[config.mk]
export PLATFORM = asap7
export DESIGN_NAME = main_fsm_flat
export DESIGN_NICKNAME = d
export VERILOG_FILES = /design/src/rtl/main_fsm_if.sv /design/src/rtl/main_fsm.sv /design/src/flat_wrapper.sv
export SDC_FILE = /design/constraint.sdc
export NUM_CORES = 1
export LEC_CHECK = 0
export BUFFER_PORTS_ARGS = -buffer_cell BUFx2_ASAP7_75t_R
export CAP_MARGIN = 20
export CORE_AREA = 1 1 5.1 5.3
export CORNER = BC
export DETAILED_ROUTE_END_ITERATION = 12
export DIE_AREA = 0 0 6.1 6.3
export MAX_ROUTING_LAYER = M5
export PLACE_DENSITY = 0.63
export SLEW_MARGIN = 20
export SYNTH_ARGS = -nofsm -noshare
export SYNTH_HDL_FRONTEND = slang
export SYNTH_SLANG_ARGS = --single-unit
[constraint.sdc]
# times in ps, capacitances in fF
create_clock -name clk -period 160 [get_ports clk]
set_input_delay 40 -clock clk [delete_from_list [all_inputs] [get_ports clk]]
set_output_delay 40 -clock clk [all_outputs]
set_load 2 [all_outputs]
[src/rtl/main_fsm_if.sv]
// Control-path bundle between the multicycle main FSM and its datapath.
// The FSM is the master: it consumes the decoded instruction fields and drives every control line.
interface main_fsm_if;
    logic [1:0] Op;
    logic [5:0] Funct;
    logic       IRWrite;
    logic       AdrSrc;
    logic [1:0] ALUSrcA;
    logic [1:0] ALUSrcB;
    logic [1:0] ResultSrc;
    logic       NextPC;
    logic       RegW;
    logic       MemW;
    logic       Branch;
    logic       ALUOp;
    logic [3:0] State;

    modport master (
        input  Op, Funct,
        output IRWrite, AdrSrc, ALUSrcA, ALUSrcB, ResultSrc,
               NextPC, RegW, MemW, Branch, ALUOp, State
    );

    modport slave (
        output Op, Funct,
        input  IRWrite, AdrSrc, ALUSrcA, ALUSrcB, ResultSrc,
               NextPC, RegW, MemW, Branch, ALUOp, State
    );
endinterface

[src/rtl/main_fsm.sv]
// Moore main controller for a multicycle ARM-style datapath.
// Registered state; every control output is decoded from the state alone.
module main_fsm (
    input  logic          clk,
    input  logic          reset,
    main_fsm_if.master    bus
);

    typedef enum logic [3:0] {
        FETCH    = 4'd0,
        DECODE   = 4'd1,
        MEMADR   = 4'd2,
        MEMRD    = 4'd3,
        MEMWB    = 4'd4,
        MEMWR    = 4'd5,
        EXECUTER = 4'd6,
        EXECUTEI = 4'd7,
        ALUWB    = 4'd8,
        BRANCH   = 4'd9,
        UNKNOWN  = 4'd10
    } state_t;

    state_t state, state_next;

    // NOTE: sequential state uses non-blocking assignment so every flop samples pre-edge values.
    always_ff @(posedge clk or posedge reset) begin
        if (reset) state <= FETCH;
        else       state <= state_next;
    end

    // Op/Funct are only looked at in DECODE and MEMADR; all other states advance unconditionally.
    always_comb begin
        state_next = FETCH;
        case (state)
            FETCH:  state_next = DECODE;
            DECODE: begin
                case (bus.Op)
                    2'b00:   state_next = bus.Funct[5] ? EXECUTEI : EXECUTER;
                    2'b01:   state_next = MEMADR;
                    2'b10:   state_next = BRANCH;
                    default: state_next = UNKNOWN;
                endcase
            end
            MEMADR:   state_next = bus.Funct[0] ? MEMRD : MEMWR;
            MEMRD:    state_next = MEMWB;
            EXECUTER: state_next = ALUWB;
            EXECUTEI: state_next = ALUWB;
            default:  state_next = FETCH;
        endcase
    end

    // NOTE: every output gets a zero default first, so no path leaves a latch behind.
    always_comb begin
        bus.IRWrite   = 1'b0;
        bus.AdrSrc    = 1'b0;
        bus.ALUSrcA   = 2'b00;
        bus.ALUSrcB   = 2'b00;
        bus.ResultSrc = 2'b00;
        bus.NextPC    = 1'b0;
        bus.RegW      = 1'b0;
        bus.MemW      = 1'b0;
        bus.Branch    = 1'b0;
        bus.ALUOp     = 1'b0;
        case (state)
            FETCH: begin
                bus.IRWrite   = 1'b1;
                bus.NextPC    = 1'b1;
                bus.ALUSrcA   = 2'b01;
                bus.ALUSrcB   = 2'b10;
                bus.ResultSrc = 2'b10;
            end
            DECODE: begin
                bus.ALUSrcA   = 2'b01;
                bus.ALUSrcB   = 2'b10;
                bus.ResultSrc = 2'b10;
            end
            MEMADR: begin
                bus.ALUSrcB   = 2'b01;
            end
            MEMRD: begin
                bus.AdrSrc    = 1'b1;
            end
            MEMWB: begin
                bus.ResultSrc = 2'b01;
                bus.RegW      = 1'b1;
            end
            MEMWR: begin
                bus.AdrSrc    = 1'b1;
                bus.MemW      = 1'b1;
            end
            EXECUTER: begin
                bus.ALUOp     = 1'b1;
            end
            EXECUTEI: begin
                bus.ALUSrcB   = 2'b01;
                bus.ALUOp     = 1'b1;
            end
            ALUWB: begin
                bus.RegW      = 1'b1;
            end
            BRANCH: begin
                bus.ALUSrcB   = 2'b01;
                bus.ResultSrc = 2'b10;
                bus.Branch    = 1'b1;
            end
            default: ;
        endcase
    end

    assign bus.State = state;

endmodule

[src/flat_wrapper.sv]
// flat-port wrapper written by rule: the top's interface ports become plain ports
module main_fsm_flat 
  (clk, reset, bus_Op, bus_Funct, bus_IRWrite, bus_AdrSrc, bus_ALUSrcA, bus_ALUSrcB, bus_ResultSrc, bus_NextPC, bus_RegW, bus_MemW, bus_Branch, bus_ALUOp, bus_State);
  main_fsm_if bus_i ();
  input  logic clk;
  input  logic reset;
  input wire logic [$bits(bus_i.Op)-1:0] bus_Op;
  input wire logic [$bits(bus_i.Funct)-1:0] bus_Funct;
  output wire logic [$bits(bus_i.IRWrite)-1:0] bus_IRWrite;
  output wire logic [$bits(bus_i.AdrSrc)-1:0] bus_AdrSrc;
  output wire logic [$bits(bus_i.ALUSrcA)-1:0] bus_ALUSrcA;
  output wire logic [$bits(bus_i.ALUSrcB)-1:0] bus_ALUSrcB;
  output wire logic [$bits(bus_i.ResultSrc)-1:0] bus_ResultSrc;
  output wire logic [$bits(bus_i.NextPC)-1:0] bus_NextPC;
  output wire logic [$bits(bus_i.RegW)-1:0] bus_RegW;
  output wire logic [$bits(bus_i.MemW)-1:0] bus_MemW;
  output wire logic [$bits(bus_i.Branch)-1:0] bus_Branch;
  output wire logic [$bits(bus_i.ALUOp)-1:0] bus_ALUOp;
  output wire logic [$bits(bus_i.State)-1:0] bus_State;
  assign bus_i.Op = bus_Op;
  assign bus_i.Funct = bus_Funct;
  assign bus_IRWrite = bus_i.IRWrite;
  assign bus_AdrSrc = bus_i.AdrSrc;
  assign bus_ALUSrcA = bus_i.ALUSrcA;
  assign bus_ALUSrcB = bus_i.ALUSrcB;
  assign bus_ResultSrc = bus_i.ResultSrc;
  assign bus_NextPC = bus_i.NextPC;
  assign bus_RegW = bus_i.RegW;
  assign bus_MemW = bus_i.MemW;
  assign bus_Branch = bus_i.Branch;
  assign bus_ALUOp = bus_i.ALUOp;
  assign bus_State = bus_i.State;
  main_fsm u_core (.clk(clk), .reset(reset), .bus(bus_i));
endmodule
[asap7_excerpts/config.mk]
# From asap7/config.mk (excerpt)
# The design's config.mk overrides what is set with ?=.
export DONT_USE_CELLS          = *x1p*_ASAP7* *xp*_ASAP7*
export DONT_USE_CELLS          += SDF* ICG*
export MIN_ROUTING_LAYER       ?= M2
export MIN_CLK_ROUTING_LAYER   ?= M4
export MAX_ROUTING_LAYER       ?= M7
[asap7_excerpts/tech.lef]
# From asap7/lef/asap7_tech_1x_201209.lef (excerpt)
LAYER M1
  TYPE ROUTING ;
  DIRECTION VERTICAL ;
  PITCH 0.036 ;
  WIDTH 0.018 ;
END M1
LAYER M2
  TYPE ROUTING ;
  DIRECTION HORIZONTAL ;
  WIDTH 0.018 ;
  PITCH 0.045 0.036 ;
END M2
LAYER M3
  TYPE ROUTING ;
  DIRECTION VERTICAL ;
  PITCH 0.036 ;
  WIDTH 0.018 ;
END M3
LAYER M4
  TYPE ROUTING ;
  DIRECTION HORIZONTAL ;
  PITCH 0.048 ;
  WIDTH 0.024 ;
END M4
LAYER M5
  TYPE ROUTING ;
  DIRECTION VERTICAL ;
  PITCH 0.048 ;
  WIDTH 0.024 ;
END M5
LAYER M6
  TYPE ROUTING ;
  DIRECTION HORIZONTAL ;
  PITCH 0.064 ;
  WIDTH 0.032 ;
END M6
LAYER M7
  TYPE ROUTING ;
  DIRECTION VERTICAL ;
  PITCH 0.064 ;
  WIDTH 0.032 ;
  TYPE ROUTING ;
  DIRECTION VERTICAL ;
END M7
# From asap7/lef/asap7sc7p5t_28_R_1x_220121a.lef (excerpt)
SITE asap7sc7p5t
  CLASS CORE ;
  SIZE 0.054 BY 0.270 ;
END asap7sc7p5t
[asap7_excerpts/setRC.tcl]
# From asap7/setRC.tcl (excerpt)
# kohm/um and fF/um, for estimates until the routed wires are extracted.
set_layer_rc -layer M2 -resistance 4.62311E-02 -capacitance 1.84542E-01
set_layer_rc -layer M3 -resistance 3.63251E-02 -capacitance 1.53955E-01
set_layer_rc -layer M4 -resistance 2.03083E-02 -capacitance 1.89434E-01
set_layer_rc -layer M5 -resistance 1.93005E-02 -capacitance 1.71593E-01
set_layer_rc -layer M6 -resistance 1.18619E-02 -capacitance 1.76146E-01
set_layer_rc -layer M7 -resistance 1.25311E-02 -capacitance 1.47030E-01
set_wire_rc -signal -resistance 3.23151E-02 -capacitance 1.73323E-01
set_wire_rc -clock -resistance 5.13971E-02 -capacitance 1.44549E-01
[asap7_excerpts/cells.lib]
/* Parts of the Liberty data used for synthesis and timing (excerpt, values as in the source). It
   holds, for a selection of cell families, the type with the most instances after synthesis (run
   1). Some cells of the worst setup path after layout (run 1) are included. Some of that path's
   arcs have their delay table, in full. All files have the units and conditions of the first.
   Everything else is left out. */
/* asap7/lib/NLDM/asap7sc7p5t_INVBUF_RVT_FF_nldm_220122.lib.gz */
library (asap7sc7p5t_INVBUF_RVT_FF_nldm_211120) {
  delay_model : table_lookup;
  capacitive_load_unit (1,ff);
  leakage_power_unit : "1pW";
  time_unit : "1ps";
  voltage_unit : "1V";
  nom_temperature : 0;
  nom_voltage : 0.77;
  operating_conditions (PVT_0P77V_0C) {
    process : 1;
    temperature : 0;
    voltage : 0.77;
  }
  cell (BUFx2_ASAP7_75t_R) {
    area : 0.0729;
    leakage_power () {
      value : 86.9786;
    }
    pin (Y) {
      direction : output;
      function : "A";
    }
    pin (A) {
      direction : input;
      capacitance : 0.577042;
    }
  }
  cell (INVx1_ASAP7_75t_R) {
    area : 0.04374;
    leakage_power () {
      value : 32.6162;
    }
    pin (Y) {
      direction : output;
      function : "!A";
    }
    pin (A) {
      direction : input;
      capacitance : 0.683716;
    }
  }
}
/* asap7/lib/NLDM/asap7sc7p5t_OA_RVT_FF_nldm_211120.lib.gz */
library (asap7sc7p5t_OA_RVT_FF_nldm_211120) {
  cell (OA211x2_ASAP7_75t_R) {
    area : 0.11664;
    leakage_power () {
      value : 109.87;
    }
    pin (Y) {
      direction : output;
      function : "(A1 * B * C) + (A2 * B * C)";
    }
    pin (A1) {
      direction : input;
      capacitance : 0.541166;
    }
    pin (A2) {
      direction : input;
      capacitance : 0.570419;
    }
    pin (B) {
      direction : input;
      capacitance : 0.437017;
    }
    pin (C) {
      direction : input;
      capacitance : 0.447261;
    }
  }
}
/* asap7/lib/NLDM/asap7sc7p5t_SIMPLE_RVT_FF_nldm_211120.lib.gz */
library (asap7sc7p5t_SIMPLE_RVT_FF_nldm_250407) {
  lu_table_template (delay_template_7x7) {
    variable_1 : input_net_transition;
    variable_2 : total_output_net_capacitance;
  }
  cell (AND3x1_ASAP7_75t_R) {
    area : 0.08748;
    cell_leakage_power : 64.4823;
    leakage_power () {
      value : 64.4823;
    }
    pin (Y) {
      direction : output;
      function : "(A * B * C)";
    }
    pin (A) {
      direction : input;
      capacitance : 0.653322;
    }
    pin (B) {
      direction : input;
      capacitance : 0.612447;
    }
    pin (C) {
      direction : input;
      capacitance : 0.645417;
    }
  }
  cell (OR2x2_ASAP7_75t_R) {
    area : 0.08748;
    pin (Y) {
      direction : output;
      function : "(A) + (B)";
      timing () {
        related_pin : "B";
        timing_sense : positive_unate;
        timing_type : combinational;
        cell_rise (delay_template_7x7) {
          index_1 ("5, 10, 20, 40, 80, 160, 320");
          index_2 ("1.44, 2.88, 5.76, 11.52, 23.04, 46.08, 92.16");
          values ( \
            "13.5232, 15.8733, 20.0137, 27.7897, 43.0677, 73.4896, 134.273", \
            "15.043, 17.3886, 21.5341, 29.3215, 44.5975, 75.0388, 135.819", \
            "17.8193, 20.1622, 24.3099, 32.0981, 47.3896, 77.8063, 138.588", \
            "21.6832, 24.0893, 28.3038, 36.1642, 51.4196, 81.8846, 142.66", \
            "26.7702, 29.2902, 33.576, 41.4152, 56.7025, 87.1543, 147.935", \
            "33.2783, 36.071, 40.5396, 48.4281, 63.6392, 94.0728, 154.962", \
            "41.3801, 44.5787, 49.4787, 57.5926, 72.8219, 103.213, 164.019" \
          );
        }
      }
    }
    pin (A) {
      direction : input;
      capacitance : 0.574119;
    }
    pin (B) {
      direction : input;
      capacitance : 0.572042;
    }
  }
}
/* asap7/lib/NLDM/asap7sc7p5t_SEQ_RVT_FF_nldm_220123.lib */
library (asap7sc7p5t_SEQ_RVT_FF_nldm_220123) {
  lu_table_template (delay_template_7x7) {
    variable_1 : input_net_transition;
    variable_2 : total_output_net_capacitance;
  }
  cell (DFFASRHQNx1_ASAP7_75t_R) {
    area : 0.37908;
    leakage_power () {
      value : 190.671;
    }
    pin (QN) {
      direction : output;
      function : "IQN";
      timing () {
        related_pin : "CLK";
        timing_sense : non_unate;
        timing_type : rising_edge;
        cell_fall (delay_template_7x7) {
          index_1 ("5, 10, 20, 40, 80, 160, 320");
          index_2 ("0.72, 1.44, 2.88, 5.76, 11.52, 23.04, 46.08");
          values ( \
            "36.5224, 40.4407, 46.7566, 56.3899, 71.9257, 99.6584, 153.253", \
            "38.0546, 41.9779, 48.2945, 57.9249, 73.4601, 101.169, 154.744", \
            "40.8568, 44.7739, 51.0991, 60.73, 76.2625, 103.966, 157.508", \
            "45.0069, 48.9207, 55.2367, 64.8754, 80.4174, 108.155, 161.747", \
            "50.5199, 54.4289, 60.7485, 70.3828, 85.9414, 113.695, 167.257", \
            "57.7569, 61.6462, 67.9493, 77.5765, 93.1119, 120.851, 174.49", \
            "66.8251, 70.6945, 76.9778, 86.5942, 102.135, 129.85, 183.41" \
          );
        }
      }
    }
    pin (CLK) {
      direction : input;
      capacitance : 0.503152;
    }
    pin (D) {
      direction : input;
      capacitance : 0.623429;
    }
    pin (RESETN) {
      direction : input;
      capacitance : 0.802909;
    }
    pin (SETN) {
      direction : input;
      capacitance : 1.16446;
    }
    ff (IQN,IQNN) {
      clear : "!SETN";
      clocked_on : "CLK";
      next_state : "!D";
      preset : "!RESETN";
    }
  }
}
# --- The excerpt's cells in the synthesized netlist (run 1) ---
synth_cells_by_type:
  columns: ["cell_type", "count", "total_area_um2"]
  rows:
  - ["AND3x1", 6, 0.525]
  - ["OA211x2", 5, 0.583]
  - ["INVx1", 5, 0.219]
  - ["DFFASRHQNx1", 4, 1.516]
  - ["BUFx2", 3, 0.219]
  - ["OR2x2", 1, 0.087]
  - ["types not in the excerpt (15)", 22, 2.304]
  - ["all cells", 46, 5.453]

# --- Worst setup path after layout (run 1), arc by arc ---
# With extracted wires. A load is pins plus wire; the timer also models wire resistance, so a delay can differ from the table's value at that load.
layout_path_start:
  path_kind: "reg2out"
  launch_clk_at_ps: 25.2
layout_path_arcs:
  columns: ["cell_type", "arc", "edge_in_out", "input_wire_delay_ps", "input_transition_ps", "load_fF", "cell_delay_ps"]
  rows:
  - ["DFFASRHQNx1", "CLK->QN", "rise->fall", 0.0, 7.2, 5.28, 54.9]
  - ["INVx2", "A->Y", "fall->rise", 1.1, 40.6, 1.98, 12.5]
  - ["AND4x2", "A->Y", "rise->rise", 0.1, 15.2, 1.29, 26.0]
  - ["OR2x2", "B->Y", "rise->rise", 0.1, 11.2, 0.77, 14.3]
  - ["BUFx3", "A->Y", "rise->rise", 0.1, 6.1, 2.17, 12.7]
layout_path_end:
  t_arrival_ps: 147.2
  t_required_ps: 120.0
  setup_slack_ps: -27.2

==> flow_summary.yaml, run 1 <==
logic_synthesis:
  synthTopCellsByArea: "DFFASRHQNx1, OA211x2, AND3x1, AND2x2, AND4x2"
  syn_area_per_cell_um2: 0.1185
  synth_compound_area_frac: 0.1925
  synth_top_area_cell: "DFFASRHQNx1"
  syn_inst: 46
  synth_comb_area_leader: "simple AND/OR/NAND/NOR gates"
  synth_seq_cells: 4
  yosys.area_share.simple: 0.2567
  synthArstFlopShare: 1.000
  yosysWarnings: 1
  synthXorXnorAreaFrac: 0.05882
  syn_area_um2: 5.453
  yosysMostFrequentCell: "AND3x1"
  yosys.area_share.adder: 0
  ys_top_cells_by_count: "AND3x1, INVx1, OA211x2"
  yosysSeqAreaShare: 0.2781
  ys_types: 21
  synth_ff_type: "DFFASRHQNx1"
  synth_top_area_share: 0.2781
setup_path:
  critPathLaunchType: "flip-flop"
  reg2reg_slack_ps: 22
  required_ps: 120
  cp-end-kind: "primary output"
  critPathSlowestCell: "DFFASRHQNx1"
  reg2reg_from: "u_core.bus.State[1]"
  worst-setup-path-type: "reg2out"
  reg2reg_to: "u_core.bus.State[2]"
  reg2regPathDepth: 5
  cp_cell_sequence: "INVx2 > AND4x2 > OR2x2 > BUFx3"
  cp.arrival_ps: 147
  max_stage_delay_ps: 55
  crit_fanout: 6
layout:
  largest_reg_flops: 4
  n_antenna_cell: 0
  fin_util: 0.5484
  areaGrowthSynthToFinish_pct: 64.97
  register_area_um2: 1.516
  fillers: 103
  fin_area_um2: 8.996
  drive_above_1_share: 0.7273
  multiInputGateArea_um2: 2.770
  stdcell_count: 107
  nets: 89
sta:
  setup_ws_ps: -27.15
  finalMaxSlewViolations: 0
  rsz0062_at_grt: "yes"
  hold_violations: 0
  timing.slew.headroom: 0.8654
  fin_skew_ps: 0.9279
  period_minus_slack_ps: 187.2
  worst_slew_pin_slew_ps: 43.07
  whs_ps: 17.32
  timing.fmax_mhz: 5343
  setup_violations: 12
  post-route-period-util: 1.170
place:
  place_area_um2: 8.238
  port_buffers: 21
  routabilityCongestion: 0.4831
  placed_cells: 102
  hpwl_um: 104
route:
  detail-route-antenna-nets: 0
  drc: 0
  vias: 522
  first_pass_iters: 2
  wl_per_cell_um: 1.187
  wl_um: 127
  drt_iter0_drc: 11
  via_per_inst: 4.879
clock_network:
  clk_pin_slew_worst_paths_ps: 7
  cts-buffers-inserted: 3
  ctsHtreeMaxLevel: 1
  clock_latency_ps: 25
  clkSinkCount: 4
  clockBufferDepth: 2
  cts_tree: "built"
  root_buffer: "BUFx2"
worst_hold_path:
  min_path_type: "in2async"
power:
  power_frac_seq: 0.124
  power_leakage_nw: 5.635
  p_per_area_nw_per_um2: 68310
  combPwrFrac: 0.812
  switching_share: 0.3861
  p_int_mw: 0.3772
  p_sw_mw: 0.2373
  clkPwrFrac: 0.064
  irDropWorstVdd_uv: 13350
run_status:
  status: "finished, violations left"
  violations: "setup timing"
floorplanning:
  die_area_um2: 38.43
  fp-row-count: 15
  core_region_area_um2: 16.40
  die_x_um: 6.100
  die_h_um: 6.300
  start_util: 0.3325
  io_pins: 27
grt:
  gr-total-overflow: 0
  grt_max_degree: 9
  grtUsageTotal: 0.05862
  grt_pass1_vias: 547
  grt_pass1_wl_um: 217
flow_run:
  cap_violations: 0
==> cells by family after synthesis <==
logic type,Yosys count
compound gates,9
xor+xnor,2
simple gates,15
flops,4
buf+inv,14
other cells,2
==> final cells by class <==
type	count	share of cell area
Timing Repair Buffer	32	0.3258
Multi-Input combinational cell	26	0.3079
Sequential cell	4	0.1686
Tap cell	30	0.09724
Inverter	7	0.05186
Clock buffer	3	0.02431
Tie cell	5	0.02431
==> what timing repair did <==
action / 4_1_cts / 5_1_grt
hold buffers: 0 / 0
gates cloned: 1 / 0
gates resized for setup: 13 / 6
pin swaps: 6 / 3
endpoints found under the setup margin: 13 / 15
setup buffers: 1 / 0
==> critical path, delay by kind of cell, from the launching register on <==
family	cells	cell delay, ps
buffers and inverters	2	25
flip-flops	1	55
AND/OR/NAND/NOR	2	40
==> metal layers <==
metal	up-vias	global-route usage	wire (um)
M3	32	0.09520	66
M7	-	-	0
M4	15	0.01032	9
M1	208	-	-
M2	267	0.08128	40
M5	0	0.03156	10
M6	0	-	0
==> power by group through the flow <==
stage               Clock [mW]  Combinational, mW  Sequential, mW
floorplan                    0              0.309          0.0762
global placement             0              0.444          0.0755
detailed placement           0              0.446          0.0759
CTS                     0.0400              0.485          0.0763
global route            0.0430              0.517          0.0774
finish                  0.0395              0.499          0.0762
==> cell usage in the layout (no fill, tap or decap) <==
master        n
BUFx3        16
BUFx2        14
AND3x1        6
OA211x2       5
BUFx6f        5
AND2x2        4
DFFASRHQNx1   4
TIEHIx1       4
AND4x2        3
INVx1         3
INVx2         2
OA21x2        2
INVx3         1
INVx8         1
OAI22x1       1
XNOR2x2       1
AO32x1        1
NOR2x1        1
XOR2x2        1
OR2x2         1
TIELOx1       1
==> metrics by stage <==
step / setup WS [ps] / total power [mW] / setup TNS, ps
global route: -32.40 / 0.6373 / -271.0
CTS: -27.99 / 0.6008 / -215.0
floorplan: 2.492 / 0.3849 / 0
finish: -27.15 / 0.6145 / -216.0
global placement: 0.3131 / 0.5190 / 0
detailed placement: -0.5729 / 0.5221 / -0.5729
==> worst max path at each step <==
stage                              from          endpoint  cells after the start
detailed placement  u_core.bus.State[3]  bus_ResultSrc[1]                      4
finish              u_core.bus.State[3]  bus_ResultSrc[1]                      4
global placement    u_core.bus.State[3]  bus_ResultSrc[1]                      4
global route        u_core.bus.State[3]  bus_ResultSrc[1]                      4
floorplan           u_core.bus.State[1]        bus_AdrSrc                      3
CTS                 u_core.bus.State[3]  bus_ResultSrc[1]                      4
(Power assumes the default switching activity.)
==> run 2: changes to the inputs <==
--- a/config.mk
+++ b/config.mk
@@ -13,6 +13,7 @@
 export DIE_AREA = 0 0 6.1 6.3
 export MAX_ROUTING_LAYER = M5
 export PLACE_DENSITY = 0.63
+export SETUP_SLACK_MARGIN = 30.0
 export SLEW_MARGIN = 20
 export SYNTH_ARGS = -nofsm -noshare
 export SYNTH_HDL_FRONTEND = slang
==> flow_summary.yaml, run 2 (same netlist as run 1, synthesis figures left out) <==
layout:
  nets: 93
  areaGrowthSynthToFinish_pct: 78.61
  largest_reg_flops: 4
  n_antenna_cell: 0
  fin_area_um2: 9.739
  drive_above_1_share: 0.7284
  final_cell_mix: "BUFx3, BUFx2, BUFx6f"
  final_common_cell: "BUFx3"
  fillers: 92
sta:
  timing.fmax_mhz: 5380
  post-route-period-util: 1.162
  period_minus_slack_ps: 185.9
  timing.slew.headroom: 0.9284
  finalMaxSlewViolations: 0
  worst_slew_pin_slew_ps: 22.90
  fin_skew_ps: 1.094
  hold_violations: 0
  setup_ws_ps: -25.89
  rsz0062_at_grt: "yes"
  setup_violations: 13
floorplanning:
  die_area_um2: 38.43
  die_h_um: 6.300
  start_util: 0.3325
  die_x_um: 6.100
  core_region_area_um2: 16.40
  io_pins: 27
  fp-row-count: 15
setup_path:
  reg2reg_to: "u_core.bus.State[1]"
  critPathLaunchType: "flip-flop"
  critPathBufInv: 2
  cp_cell_sequence: "BUFx6f > XNOR2x2 > AO32x1 > BUFx3"
  reg2reg_from: "u_core.bus.State[0]"
  critPathSlowestCell: "DFFASRHQNx1"
  crit_path_start: "u_core.bus.State[0]"
  path_delay_family: "flip-flops"
  crit_fanout: 4
  cp.arrival_ps: 146
  worst-setup-path-type: "reg2out"
  cp-end-kind: "primary output"
  reg2regPathDepth: 5
  cp.depth: 4
  reg2reg_slack_ps: 25
  worstSetupEndpoint: "bus_ALUSrcB[0]"
  required_ps: 120
  max_stage_delay_ps: 41
route:
  vias: 518
  drt_iter0_drc: 1
  via_per_inst: 4.667
  drc: 0
  detail-route-antenna-nets: 0
  first_pass_iters: 3
  wl_per_cell_um: 1.180
  wl_um: 131
place:
  dp_slack_ps: -5.078
  hpwl_um: 99.40
  place_area_um2: 8.354
  port_buffers: 21
  routabilityCongestion: 0.4904
clock_network:
  cts-buffers-inserted: 3
  clockBufferDepth: 2
  clkSinkCount: 4
  root_buffer: "BUFx2"
  cts_tree: "built"
  clock_latency_ps: 25
  clk_pin_slew_worst_paths_ps: 7
  ctsHtreeMaxLevel: 1
grt:
  gr-total-overflow: 0
  grt_max_degree: 9
  grtUsageTotal: 0.05887
  grt_pass1_vias: 542
  grt_pass1_wl_um: 213
run_status:
  violations: "setup timing"
  status: "finished, violations left"
flow_run:
  cap_violations: 0
power:
  p_per_area_nw_per_um2: 69980
  power_leakage_nw: 6.574
  irDropWorstVdd_uv: 14930
worst_hold_path:
  min_path_type: "in2async"
-- run 2: report_power, final --
part           leakage (nW)  internal [mW]  total (mW)  switching (mW)
Clock                 0.130         0.0246      0.0395          0.0148
Combinational          6.00          0.344       0.572           0.228
Sequential            0.441         0.0610      0.0701         0.00908
-- run 2: layer usage --
metal	vias to the layer above	wire length [um]	global-route usage
M4	14	10	0.01720
M3	31	70	0.09194
M5	0	7	0.03264
M1	216	-	-
M6	0	0	-
M2	257	42	0.07922
M7	-	0	-
-- run 2: repair_timing --
| item | in CTS | in global routing |
|---|---|---|
| setup buffers | 4 | 2 |
| setup endpoints to repair | 20 | 20 |
| pin swaps | 6 | 3 |
| hold buffers | 0 | 0 |
| resized for setup | 18 | 8 |
-- run 2: through the flow --
stage	util	hold slack [ps]	std cells	TNS, ps	total power [mW]
after CTS	0.5680	16.97	109	-211.3	0.6423
after global placement	0.5093	49.35	102	-9.113	0.5299
final	0.5938	16.56	111	-211.8	0.6815
after global routing	0.5938	16.76	111	-271.0	0.7048
after detailed placement	0.5093	49.43	102	-10.27	0.5318
after floorplan	-	35.26	49	0	0.3946
-- run 2: how the worst min path moves through the flow --
stage,startpoint,depth (start not counted),to
after floorplan,reset,1,u_core.bus.State[0]
after global placement,reset,2,u_core.bus.State[0]
after detailed placement,reset,2,u_core.bus.State[0]
after CTS,reset,2,u_core.bus.State[1]
after global routing,reset,2,u_core.bus.State[1]
final,reset,2,u_core.bus.State[1]
-- run 2: layout make-up --
class | count | area [um^2] | area share
clock buffers | 3 | 0.2187 | 0.02246
inverters | 7 | 0.4520 | 0.04641
multi-input cells | 26 | 2.887 | 0.2964
flip-flops and latches | 4 | 1.516 | 0.1557
well taps | 30 | 0.8748 | 0.08982
tie cells | 5 | 0.2187 | 0.02246
repair buffers | 36 | 3.572 | 0.3668
